File: config.mk
export PLATFORM = asap7
export DESIGN_NAME = tamagotchi_fsm
export DESIGN_NICKNAME = d
export VERILOG_FILES = /design/src/rtl/tamagotchi_fsm.sv
export SDC_FILE = /design/constraint.sdc
export NUM_CORES = 1
export LEC_CHECK = 0
export BUFFER_PORTS_ARGS = -buffer_cell BUFx4_ASAP7_75t_R
export CORE_ASPECT_RATIO = 1.1
export CORE_MARGIN = 1.2
export CORE_UTILIZATION = 62
export CORNER = TC
export CTS_CLUSTER_DIAMETER = 40
export DETAILED_ROUTE_END_ITERATION = 16
export PLACE_DENSITY = 0.93
export SLEW_MARGIN = 20
export SYNTH_ARGS = -nofsm -noshare
export SYNTH_HDL_FRONTEND = slang
export SYNTH_SLANG_ARGS = --single-unit
File: constraint.sdc
# times in ps, capacitances in fF
create_clock -name clk -period 740 [get_ports clk]
set_clock_uncertainty 15 [all_clocks]
set_input_delay 0 -clock clk [delete_from_list [all_inputs] [get_ports clk]]
set_output_delay 0 -clock clk [all_outputs]
set_load 2 [all_outputs]
File: src/rtl/tamagotchi_fsm.sv
// Virtual-pet core. Four needs (salud, energia, hambre, diversion), each a
// 0..5 level. Buttons select or feed a need, levels decay over time, and the
// current state code plus a 7-segment digit are driven out registered.

// Next level of one need: a feed takes precedence over a decay tick that
// lands on the same cycle. Both directions saturate.
module tamagotchi_need #(
  parameter logic [2:0] MAX_LEVEL = 3'd5
) (
  input  logic [2:0] lvl_i,
  input  logic       feed_i,
  input  logic       decay_i,
  output logic [2:0] lvl_o
);

  // Saturating +1 on feed, otherwise saturating -1 on decay.
  always_comb begin
    lvl_o = lvl_i;
    if (feed_i) begin
      if (lvl_i < MAX_LEVEL) lvl_o = lvl_i + 3'd1;
    end else if (decay_i) begin
      if (lvl_i != 3'd0) lvl_o = lvl_i - 3'd1;
    end
  end

endmodule

module tamagotchi_fsm #(
  parameter int unsigned DECAY_CYCLES      = 50_000_000,
  parameter int unsigned TEST_DECAY_CYCLES = 8,
  parameter int unsigned IDLE_TIMEOUT      = 250_000_000,
  parameter logic [2:0]  HOLD_COUNT        = 3'd5,
  parameter logic [2:0]  INIT_LEVEL        = 3'd3
) (
  input  logic       clk,
  input  logic       btn_reset,
  input  logic       btn_salud,
  input  logic       btn_energia,
  input  logic       btn_hambre,
  input  logic       btn_diversion,
  input  logic       btn_test,
  input  logic [2:0] count_reset,
  input  logic [2:0] count_test,
  output logic [2:0] display_out,
  output logic [6:0] seg_display
);

  localparam int NUM_NEEDS = 4;
  localparam int NUM_BTNS  = NUM_NEEDS + 1;  // needs in [3:0], test in [4]
  localparam int DCW       = $clog2(DECAY_CYCLES);
  localparam int ICW       = $clog2(IDLE_TIMEOUT + 1);
  localparam logic [DCW-1:0] DEC_LAST = DCW'(DECAY_CYCLES - 1);
  localparam logic [DCW-1:0] TST_LAST = DCW'(TEST_DECAY_CYCLES - 1);
  localparam logic [ICW-1:0] IDLE_MAX = ICW'(IDLE_TIMEOUT);

  typedef enum logic [2:0] {
    S_IDLE      = 3'b000,
    S_SALUD     = 3'b001,
    S_ENERGIA   = 3'b010,
    S_HAMBRE    = 3'b011,
    S_DIVERSION = 3'b100,
    S_ALERT     = 3'b111
  } state_e;

  function automatic logic [6:0] seg_of(input logic [2:0] v);
    case (v)
      3'd0:    seg_of = 7'b0111111;
      3'd1:    seg_of = 7'b0000110;
      3'd2:    seg_of = 7'b1011011;
      3'd3:    seg_of = 7'b1001111;
      3'd4:    seg_of = 7'b1100110;
      3'd5:    seg_of = 7'b1101101;
      default: seg_of = 7'b0000000;
    endcase
  endfunction

  // ---------------- reset release synchronizer ----------------
  logic [1:0] rst_sync_q;
  logic       rst_n;

  // Assert asynchronously, release two clocks after btn_reset rises.
  always_ff @(posedge clk or negedge btn_reset) begin
    if (!btn_reset) rst_sync_q <= '0;
    else            rst_sync_q <= {rst_sync_q[0], 1'b1};
  end
  assign rst_n = rst_sync_q[1];

  // ---------------- button synchronizers + edge detect ----------------
  logic [NUM_BTNS-1:0] btn_raw, sync1_q, sync2_q, prev_q, press;
  logic [1:0]          vld_pipe;  // [1] set once sync2_q holds a real sample

  assign btn_raw = {btn_test, btn_diversion, btn_hambre, btn_energia, btn_salud};

  // prev_q is held at 1 until the chain is filled, so a button held through
  // reset release is seen as already-pressed rather than as a new press.
  always_ff @(posedge clk or negedge rst_n) begin
    if (!rst_n) begin
      sync1_q  <= '0;
      sync2_q  <= '0;
      prev_q   <= '1;
      vld_pipe <= '0;
    end else begin
      sync1_q  <= btn_raw;
      sync2_q  <= sync1_q;
      prev_q   <= vld_pipe[1] ? sync2_q : '1;
      vld_pipe <= {vld_pipe[0], 1'b1};
    end
  end
  assign press = vld_pipe[1] ? (sync2_q & ~prev_q) : '0;

  // ---------------- registered state ----------------
  state_e                     state_q, state_d;
  logic [NUM_NEEDS-1:0][2:0]  lvl_q, lvl_d, lvl_nx;
  logic [6:0]                 seg_q, seg_d;
  logic                       test_q, test_d;
  logic [DCW-1:0]             dec_cnt_q, dec_cnt_d;
  logic [ICW-1:0]             idle_cnt_q, idle_cnt_d;

  // ---------------- press decode ----------------
  logic                 press_any, sel_q, test_toggle, decay_tick, soft_rst;
  logic [1:0]           press_idx, cur_idx;
  logic [NUM_NEEDS-1:0] feed;

  assign press_any   = |press[NUM_NEEDS-1:0];
  assign sel_q       = (state_q != S_IDLE) && (state_q != S_ALERT);
  assign cur_idx     = 2'(state_q - 3'd1);
  assign soft_rst    = (count_reset >= HOLD_COUNT);
  assign test_toggle = press[NUM_BTNS-1] && (count_test >= HOLD_COUNT);
  assign decay_tick  = (dec_cnt_q == (test_q ? TST_LAST : DEC_LAST)) && !test_toggle;

  // Fixed priority salud > energia > hambre > diversion.
  always_comb begin
    press_idx = 2'd3;
    if      (press[0]) press_idx = 2'd0;
    else if (press[1]) press_idx = 2'd1;
    else if (press[2]) press_idx = 2'd2;
  end

  for (genvar g = 0; g < NUM_NEEDS; g++) begin : g_need
    assign feed[g] = press_any && sel_q && (press_idx == 2'(g)) && (cur_idx == 2'(g));
    tamagotchi_need u_need (
      .lvl_i   (lvl_q[g]),
      .feed_i  (feed[g]),
      .decay_i (decay_tick),
      .lvl_o   (lvl_nx[g])
    );
  end

  // Next state, levels, counters and the digit to display.
  always_comb begin
    logic       new_sel, any_zero, timeout;
    logic [1:0] new_idx;
    logic [2:0] lvl_min, shown;

    lvl_d      = lvl_nx;
    test_d     = test_q ^ test_toggle;
    dec_cnt_d  = (decay_tick || test_toggle) ? '0 : dec_cnt_q + DCW'(1);
    idle_cnt_d = press_any ? '0 :
                 (idle_cnt_q == IDLE_MAX) ? IDLE_MAX : idle_cnt_q + ICW'(1);
    timeout    = (idle_cnt_d == IDLE_MAX);

    new_sel = sel_q;
    new_idx = cur_idx;
    if (press_any) begin
      new_sel = 1'b1;
      new_idx = press_idx;
    end else if (timeout) begin
      new_sel = 1'b0;
    end

    if (soft_rst) begin
      lvl_d      = {NUM_NEEDS{INIT_LEVEL}};
      test_d     = 1'b0;
      dec_cnt_d  = '0;
      idle_cnt_d = '0;
      new_sel    = 1'b0;
    end

    any_zero = 1'b0;
    lvl_min  = lvl_d[0];
    for (int i = 0; i < NUM_NEEDS; i++) begin
      if (lvl_d[i] == 3'd0)   any_zero = 1'b1;
      if (lvl_d[i] < lvl_min) lvl_min  = lvl_d[i];
    end

    state_d = new_sel ? state_e'({1'b0, new_idx} + 3'd1)
                      : (any_zero ? S_ALERT : S_IDLE);
    shown   = new_sel ? lvl_d[new_idx] : lvl_min;
    seg_d   = seg_of(shown);
  end

  // Pet state registers; outputs come straight from these flops.
  always_ff @(posedge clk or negedge rst_n) begin
    if (!rst_n) begin
      state_q    <= S_IDLE;
      lvl_q      <= {NUM_NEEDS{INIT_LEVEL}};
      seg_q      <= seg_of(INIT_LEVEL);
      test_q     <= 1'b0;
      dec_cnt_q  <= '0;
      idle_cnt_q <= '0;
    end else begin
      state_q    <= state_d;
      lvl_q      <= lvl_d;
      seg_q      <= seg_d;
      test_q     <= test_d;
      dec_cnt_q  <= dec_cnt_d;
      idle_cnt_q <= idle_cnt_d;
    end
  end

  assign display_out = state_q;
  assign seg_display = seg_q;

endmodule

==> impl_metrics.json, run 1 <==
{
  "outcome": "completed",
  "drv_cap": 0,
  "crit_start": "idle_cnt_q[0]",
  "setup_tns_ps": 0,
  "finalHoldViolCount": 0,
  "ant_nets": 0,
  "fmax_ghz": 1.668,
  "synth.avg_cell_area_um2": 0.1410,
  "antennaDiodeCount": 0,
  "relSlewSlack_pct": 42.95,
  "path_class": "reg -> reg",
  "ys_seq_elements": 95,
  "cts-root-buf": "BUFx4",
  "place_hpwl_mm": 1.189,
  "viasPerCell": 7.467,
  "coreArea_um2": 135.2,
  "drt_wl_total_mm": 1.633,
  "io_pins": 23,
  "via_count": 6302,
  "grt_pass1_wl_mm": 2.679,
  "wl_m2_um": 528,
  "reg2reg_depth": 11,
  "fin_nets": 762,
  "grt_max_degree": 51,
  "rsz0062_at_grt": "false",
  "min_from": "count_reset[0]",
  "path_cells": "OR5x1 > OR3x1 > OR4x1 > OR3x1 > XOR2x2 > AND5x1 > AO31x2 > NOR2x1 > AO21x1 > OA211x2 > XNOR2x2",
  "critPathArrivalTime_ps": 634,
  "yosysSeqAreaShare_pct": 42.01,
  "firstDrtPassIters": 4,
  "syn_area_um2": 85.73,
  "critPathCaptureType": "register",
  "track_usage_pct": 10.30,
  "critPathTopFamily": "simple AND/OR/NAND/NOR gates",
  "clk_pin_slew_worst_paths_ps": 28,
  "grt_pass1_vias": 5803,
  "min_period_ps": 599.5,
  "stdcell_count": 844,
  "cts_buffers": 9,
  "dieArea_um2": 200.5,
  "insertion_delay_ps": 67,
  "r2r_slack_ps": 141,
  "cts_setup_buffers": 0,
  "yosysTopAreaCell": "DFFASRHQNx1",
  "die_w_um": 13.61,
  "cts_max_level": 3,
  "wl_per_cell_um": 1.935,
  "grt_overflow": 0,
  "worstMarginPinSlew_ps": 182.6,
  "crit_slowest_cell": "DFFASRHQNx1",
  "clock-sinks": 95,
  "setup_viol": 0,
  "io_buffers": 22,
  "dp.cells": 790,
  "cp-start-kind": "register",
  "cp_num_buf_inv": 0,
  "critical_path.most_common_cell": "OR3x1",
  "path_depth": 11,
  "drtIter0Drc": 143,
  "netlist_top_cells_area": "DFFASRHQNx1, AND3x1, NAND2x1, OR3x1, INVx1",
  "gp_congestion": 0.5792,
  "tritoncts": "done",
  "drive_gt1_share_pct": 25.86,
  "synth_top_area_share_pct": 42.01,
  "syn_inst": 608,
  "async_reset_ff_share_pct": 100.0,
  "final.period_utilization_pct": 81.01,
  "routed-wl-m4_um": 164,
  "hold_class": "in -> reg",
  "ys.flop_type": "DFFASRHQNx1",
  "synth_warnings": 1,
  "finalMaxSlewViolations": 0,
  "r2r-start": "idle_cnt_q[0]",
  "crit_path_end": "seg_display[3]",
  "area_growth_pct": 13.95,
  "clockBufferDepth": 2,
  "utilization_pct": 72.28,
  "max-vdd-ir-drop_v": 0.002143,
  "die_h_um": 14.73,
  "yosysUniqueCellTypes": 38,
  "row_count": 45,
  "leakagePower_uw": 0.07263,
  "cp_slowest_stage_delay_ps": 83,
  "route.detailed.drc": 0,
  "worst-path-max-fanout": 9,
  "reg2reg_to": "seg_display[3]",
  "required_ps": 774,
  "start_util_pct": 63.43,
  "m3_length_um": 894,
  "powerDensity_mw_per_mm2": 2696
}
## state kept, by name, indices dropped and copies added (netlist names)
name / count
idle_cnt_q: 28
sync1_q: 5
dec_cnt_q: 26
rst_sync_q: 2
vld_pipe: 2
sync2_q: 5
test_q: 1
lvl_q: 12
seg_display: 6
display_out: 3
prev_q: 5
## final cells by class
cell class              instances  area, um2
multi-input cells             425      45.08
fillers                       620      37.47
flip-flops and latches         95      36.01
repair buffers                 61      5.103
tie cells                      97      4.243
inverters                      60      2.654
well taps                      90      2.624
clock buffers                  11      1.298
clock inverters                 5     0.6707
## worst min-delay path by stage
stage,slack (ps),cells after the start,end
6_report,5,4,idle_cnt_q[24]
5_1_grt,2,4,idle_cnt_q[24]
4_1_cts,0.1,4,idle_cnt_q[24]
3_5_place_dp,-18,1,rst_sync_q[1]
3_3_place_gp,-18,1,rst_sync_q[1]
2_1_floorplan,-36,0,rst_sync_q[0]
## worst min-delay path, delay by kind of cell
kind                   cells  cell delay [ps]
AO/OA/AOI/OAI              1               41
buffers and inverters      2               35
AND/OR/NAND/NOR            1               22
## timing repair
item	CTS	global route
hold endpoints to repair	16	0
hold buffers	38	0
gates resized for setup	0	0
## Yosys cell counts, types with 2 or more instances
library cell / number
AND2x2: 27
AND3x1: 59
AND4x1: 17
AND5x1: 10
AO21x1: 26
AO221x1: 4
AO22x1: 4
AO31x2: 6
AO32x1: 5
AOI211x1: 7
AOI21x1: 11
AOI221x1: 2
AOI22x1: 3
BUFx2: 27
DFFASRHQNx1: 95
INVx1: 60
NAND2x1: 54
NAND3x1: 5
NOR2x1: 21
NOR3x1: 3
OA211x2: 16
OA21x2: 14
OA31x2: 2
OAI21x1: 13
OR2x2: 23
OR3x1: 39
OR4x1: 12
OR5x1: 13
XNOR2x2: 10
XOR2x2: 12
## placed cells by master, fill, tap and decap left out, types with 4 or more instances in the layout
master	count
AOI211x1	7
INVx1	59
AO221x1	4
XOR2x2	12
AO31x2	6
AOI21x1	11
NAND2x1	54
OAI21x1	13
AO22x1	4
DFFASRHQNx1	95
AO21x1	26
OA211x2	16
AND4x1	17
OA21x2	14
BUFx4	31
AND5x1	10
AND3x1	59
TIEHIx1	97
OR2x2	23
BUFx2	38
AND2x2	27
NOR2x1	21
OR4x1	12
XNOR2x2	10
NAND3x1	5
AO32x1	5
OR3x1	39
OR5x1	13
## cell families (layout without fill, tap and decap cells)
logic type | Yosys count | count (layout) | synth area share [%]
adders and majority gates | 1 | 1 | 0.1531
AOI/OAI and AO/OA | 118 | 118 | 17.31
buffers and inverters | 87 | 137 | 5.357
and+or+nand+nor | 284 | 284 | 31.00
xor gates and xnor gates | 22 | 22 | 4.116
other | 1 | 97 | 0.05102
DFF | 95 | 95 | 42.01
## metal layers
layer | track usage (%) | part of all wire [%]
M3 | 22.59 | 55
M6 | 0 | 0
M5 | 3.219 | 2.8
M7 | 0 | 0
M4 | 2.035 | 10
M2 | 22.19 | 32
## stage by stage
step / setup WS [ps] / total power [uW] / area, um2 / hold WS (ps)
final: 140.5 / 263.3 / 97.69 / 4.641
after global routing: 130.9 / 271.9 / 97.69 / 1.635
after CTS: 145.1 / 263.1 / 97.69 / 0.1495
after detailed placement: 150.7 / 172.7 / 92.95 / -17.56
after global placement: 161.9 / 171.7 / 92.95 / -17.68
after floorplan: 178.8 / 162.0 / 89.93 / -36.16
## power breakdown
group	internal, uW	total, uW	switching [uW]
Sequential	107	113	6.16
Combinational	27.0	60.2	33.2
Clock	35.9	90.0	54.1
Total	170	263	93.4
No activity file was read; power rests on OpenSTA's default activity.
==> inputs of run 2 (changes only) <==
Clock period 740 ps to 570 ps, I/O delays scaled along.
==> impl_metrics.json, run 2 (synthesized netlist as in run 1, its figures left out) <==
{
  "use_m2_pct": 22.72,
  "die_w_um": 13.61,
  "insertion_delay_ps": 70,
  "final_cell_mix": "TIEHIx1, DFFASRHQNx1, INVx1, AND3x1, NAND2x1",
  "required_ps": 607,
  "via_count": 6503,
  "fmax_ghz": 1.796,
  "clk_pin_slew_worst_paths_ps": 33,
  "setup_tns_ps": 0,
  "relSlewSlack_pct": 37.08,
  "critical_path.most_common_cell": "OR4x1",
  "cts-root-buf": "BUFx4",
  "die_h_um": 14.73,
  "hold_class": "in -> reg",
  "cts_max_level": 3,
  "cts_resized": 0,
  "grt_busiest_layer": "M3",
  "min_period_ps": 556.9,
  "hold_ws_ps": 3.798,
  "drv_cap": 0,
  "wl_per_cell_um": 1.942,
  "firstDrtPassIters": 4,
  "coreArea_um2": 135.2,
  "area_growth_pct": 17.06,
  "cts_buffers": 9,
  "leakagePower_uw": 0.07653,
  "path_cells": "BUFx3 > OR4x1 > OR2x2 > AO222x2 > OA31x2 > OR4x1 > AO22x1 > AO32x1 > AO221x1 > OA21x2 > OA211x2 > XNOR2x2",
  "final_common_cell": "TIEHIx1",
  "dieArea_um2": 200.5,
  "grt_overflow": 0,
  "cp_slowest_stage_delay_ps": 74,
  "critPathCaptureType": "register",
  "ant_nets": 0,
  "io_buffers": 22,
  "max-vdd-ir-drop_v": 0.002481,
  "reg_top3": "idle_cnt_q x28, dec_cnt_q x26, lvl_q x12",
  "largest_reg_flops": 28,
  "antennaDiodeCount": 0,
  "worstMarginPinSlew_ps": 201.4,
  "track_usage_pct": 10.64,
  "critPathArrivalTime_ps": 594,
  "gp_congestion": 0.6017,
  "clockBufferDepth": 2,
  "drive_gt1_share_pct": 28.15,
  "finalMaxSlewViolations": 0,
  "final.period_utilization_pct": 97.70,
  "row_count": 45,
  "grt_max_degree": 59,
  "utilization_pct": 74.25,
  "place_hpwl_mm": 1.224,
  "drt_wl_total_mm": 1.686,
  "fin_nets": 786,
  "setup_viol": 0,
  "r2r_slack_ps": 13,
  "viasPerCell": 7.492,
  "grt_pass1_vias": 5897,
  "finalHoldViolCount": 0,
  "top_register": "idle_cnt_q",
  "tritoncts": "done",
  "use_m4_pct": 2.417,
  "io_pins": 23,
  "drtIter0Drc": 177,
  "worst-path-max-fanout": 7,
  "start_util_pct": 63.43,
  "powerDensity_mw_per_mm2": 3460,
  "cp-start-kind": "register",
  "crit_slowest_cell": "DFFASRHQNx1",
  "grtUsagem3_pct": 24.09,
  "rsz0062_at_grt": "false",
  "route.detailed.drc": 0,
  "clock-sinks": 95,
  "path_class": "reg -> reg",
  "grt_pass1_wl_mm": 2.785,
  "outcome": "completed"
}
-- run 2: changes by cell type in the layout (fill, tap and decap cells not counted) --
cell	previous run	this run
CKINVDCx5p33	1	3
BUFx10	1	0
INVx3	3	1
INVx8	0	1
CKINVDCx6p67	0	1
BUFx8	1	0
BUFx3	1	20
INVx4	1	0
BUFx2	38	43
INVx6	1	2
-- run 2: repair_timing --
action	4_1_cts	5_1_grt
hold buffers	41	2
setup endpoints to repair	0	1
endpoints found under the hold margin	17	2
setup buffers	0	2
-- run 2: stage by stage --
step	total power (uW)	std cells	setup WS (ps)	instance area, um2
after floorplan	210.3	704	8.763	89.93
after global placement	225.5	807	30.80	94.43
after detailed placement	226.9	807	18.92	94.43
after CTS	346.6	864	12.82	100.0
after global routing	358.6	868	2.534	100.4
final	347.3	868	13.10	100.4
-- run 2: area by class of cell --
class	instances	area (um2)
Multi-Input combinational cell	425	45.08
Tap cell	90	2.624
Inverter	60	2.654
Clock buffer	9	0.9185
Sequential cell	95	36.01
Clock inverter	7	1.691
Timing Repair Buffer	85	7.130
Tie cell	97	4.243
Fill cell	562	34.80
-- run 2: final timing paths --
check	startpoint	end	depth (start not counted)
worst max-delay path	dec_cnt_q[3]	seg_display[3]	12
worst min register to register	sync1_q[2]	sync2_q[2]	1
min in group asynchronous	btn_reset	rst_sync_q[1]	8
worst max register to register	dec_cnt_q[3]	seg_display[3]	12
worst min-delay path	btn_energia	sync1_q[1]	6
max in group asynchronous	rst_sync_q[1]	dec_cnt_q[4]	2
-- run 2: critical path, delay by kind of cell, from the launching register on --
family | cells | cell delay, ps
AO/OA/AOI/OAI | 7 | 266
AND/OR/NAND/NOR | 3 | 128
flip-flops | 1 | 74
buffers and inverters | 1 | 27
XOR/XNOR | 1 | 29
-- run 2: power by group --
group          switching [uW]  total [uW]  internal, uW
clock                    80.4         119          38.5
combinational            45.7        83.4          37.6
sequential               6.32         145           139
total                     132         347           215
-- run 2: routing by layer --
metal	wire length, um	up-vias
M6	0	0
M7	0	-
M4	192	38
M2	514	3541
M5	31	0
M3	948	529
M1	-	2395
==> inputs of run 3 (changes only) <==
Clock period 570 ps to 520 ps, I/O delays scaled along.
==> impl_metrics.json, run 3 (synthesized netlist as in run 1, its figures left out) <==
{
  "wl_m2_um": 539,
  "required_ps": 557,
  "reg_top3": "idle_cnt_q x28, dec_cnt_q x26, lvl_q x12",
  "die_w_um": 13.61,
  "path_cells": "OR4x1 > BUFx3 > NOR3x1 > OA222x2 > AO31x2 > AO21x1 > INVx1 > OR3x1 > AO22x1 > OA22x2 > AO21x1 > OA211x2 > XNOR2x2",
  "cts_buffers": 9,
  "power_switching_uw": 149.6,
  "m3_length_mm": 1.097,
  "finalMaxSlewViolations": 0,
  "clock-sinks": 95,
  "combPwrFrac_pct": 25.9,
  "row_count": 45,
  "route.detailed.drc": 0,
  "top_layer": "M5",
  "drt_wl_total_mm": 1.931,
  "final_common_cell": "TIEHIx1",
  "setup_viol": 1,
  "io_pins": 23,
  "wl_per_cell_um": 2.097,
  "fin_nets": 839,
  "cp_slowest_stage_delay_ps": 74,
  "gp_congestion": 0.5967,
  "grt_pass1_vias": 6134,
  "area_growth_pct": 22.94,
  "place_area_um2": 96.85,
  "r2r_slack_ps": -0.8,
  "crit_path_end": "seg_display[3]",
  "final.period_utilization_pct": 100.2,
  "final_cell_mix": "TIEHIx1, DFFASRHQNx1, BUFx3",
  "p_total_uw": 390.4,
  "dp_slack_ps": -6.901,
  "largest_reg_flops": 28,
  "timing.final.ws_setup_ps": -0.8003,
  "outcome": "complete, but fails checks",
  "firstDrtPassIters": 4,
  "sequentialPowerShare_pct": 40.5,
  "die_h_um": 14.73,
  "fmax_ghz": 1.920,
  "coreArea_um2": 135.2,
  "leakagePower_uw": 0.08764,
  "reg2reg_to": "seg_display[3]",
  "drive_gt1_share_pct": 33.45,
  "violations": "negative setup slack",
  "path_class": "reg -> reg",
  "powerDensity_mw_per_mm2": 3704,
  "place_hpwl_mm": 1.276,
  "routed-wl-m4_um": 240,
  "critPathCaptureType": "register",
  "swShare_pct": 38.33,
  "tritoncts": "done",
  "io_buffers": 22,
  "worstMarginPinSlew_ps": 210.3,
  "power_frac_clock_pct": 33.6,
  "crit_start": "dec_cnt_q[22]",
  "finalHoldViolCount": 0,
  "antennaDiodeCount": 0,
  "power.internal_uw": 240.7,
  "crit_slowest_cell": "DFFASRHQNx1",
  "worst-path-max-fanout": 11,
  "top_register": "idle_cnt_q",
  "reg2reg_depth": 13,
  "n_fill_cell": 512,
  "max-vdd-ir-drop_v": 0.002831,
  "insertion_delay_ps": 70,
  "hold_ws_ps": 2.591,
  "clockBufferDepth": 2,
  "hold_class": "in -> reg",
  "r2r-start": "dec_cnt_q[22]",
  "cp-start-kind": "register",
  "relSlewSlack_pct": 34.29,
  "grt_pass1_wl_mm": 2.966,
  "min_period_ps": 520.8,
  "drtIter0Drc": 208,
  "cts-root-buf": "BUFx4",
  "ant_nets": 0,
  "clk_pin_slew_worst_paths_ps": 34,
  "grt_max_degree": 58,
  "via_count": 7017,
  "fin_area_um2": 105.4,
  "start_util_pct": 63.43,
  "drv_cap": 0,
  "critPathArrivalTime_ps": 558,
  "critical_path.most_common_cell": "AO21x1",
  "dieArea_um2": 200.5,
  "viasPerCell": 7.619,
  "grt_overflow": 0,
  "track_usage_pct": 11.43,
  "cts_max_level": 3
}
[run 3: cell types whose count changed in the layout (fill, tap and decap cells not counted), sizes merged]
cell and change:
BUF +53, CKINVDC +1, INV -1
[run 3: how the worst min path moves through the flow]
stage,slack [ps],start,end,cells after the start
after floorplan,-36,btn_reset,rst_sync_q[0],0
after global placement,-18,btn_reset,rst_sync_q[1],1
after detailed placement,-17,btn_reset,rst_sync_q[1],1
after CTS,0.6,count_reset[1],lvl_q[3],5
after global routing,1,btn_test,sync1_q[4],6
final,3,btn_test,sync1_q[4],6
[run 3: metrics by stage]
stage	util, %	TNS, ps	cells
floorplan	-	-62.55	704
global placement	71.66	0	834
detailed placement	71.66	-8.426	834
CTS	76.54	0	899
global route	77.98	-7.649	921
finish	77.98	-0.8003	921
[run 3: final cells by class]
class	instances	area (um2)	share of cell area, %
inverter	60	2.697	2.559
timing repair buffer	138	11.88	11.27
tie	97	4.243	4.025
multi-input combinational	425	45.17	42.86
sequential	95	36.01	34.17
tap	90	2.624	2.490
clock inverter	7	1.852	1.757
clock buffer	9	0.9185	0.8715
[run 3: power groups by stage]
stage               logic, uW  clock network [uW]  registers (uW)
CTS                      98.9                 130             158
floorplan                68.0                   0             163
finish                    101                 131             158
global placement         91.0                   0             163
detailed placement       92.9                   0             163
global route              105                 137             159
[run 3: worst max-delay path, delay by kind of cell (launching register included)]
kind / cells / cell delay (ps)
simple gates: 3 / 102
buf+inv: 2 / 40
flops: 1 / 74
compound gates: 7 / 238
xor+xnor: 1 / 29
[run 3: what timing repair did]
item | 4_1_cts | 5_1_grt
setup buffers | 10 | 22
hold buffers | 39 | 0
resized for setup | 3 | 2
endpoints found under the hold margin | 17 | 0
gates cloned | 0 | 0
setup endpoints to repair | 2 | 2
pin swaps | 2 | 20
[run 3: metal layers]
layer,GRT usage (%),vias up
M2,23.87,3752
M6,0,0
M7,0,-
M1,-,2501
M5,2.208,0
M3,26.71,701
M4,2.236,63
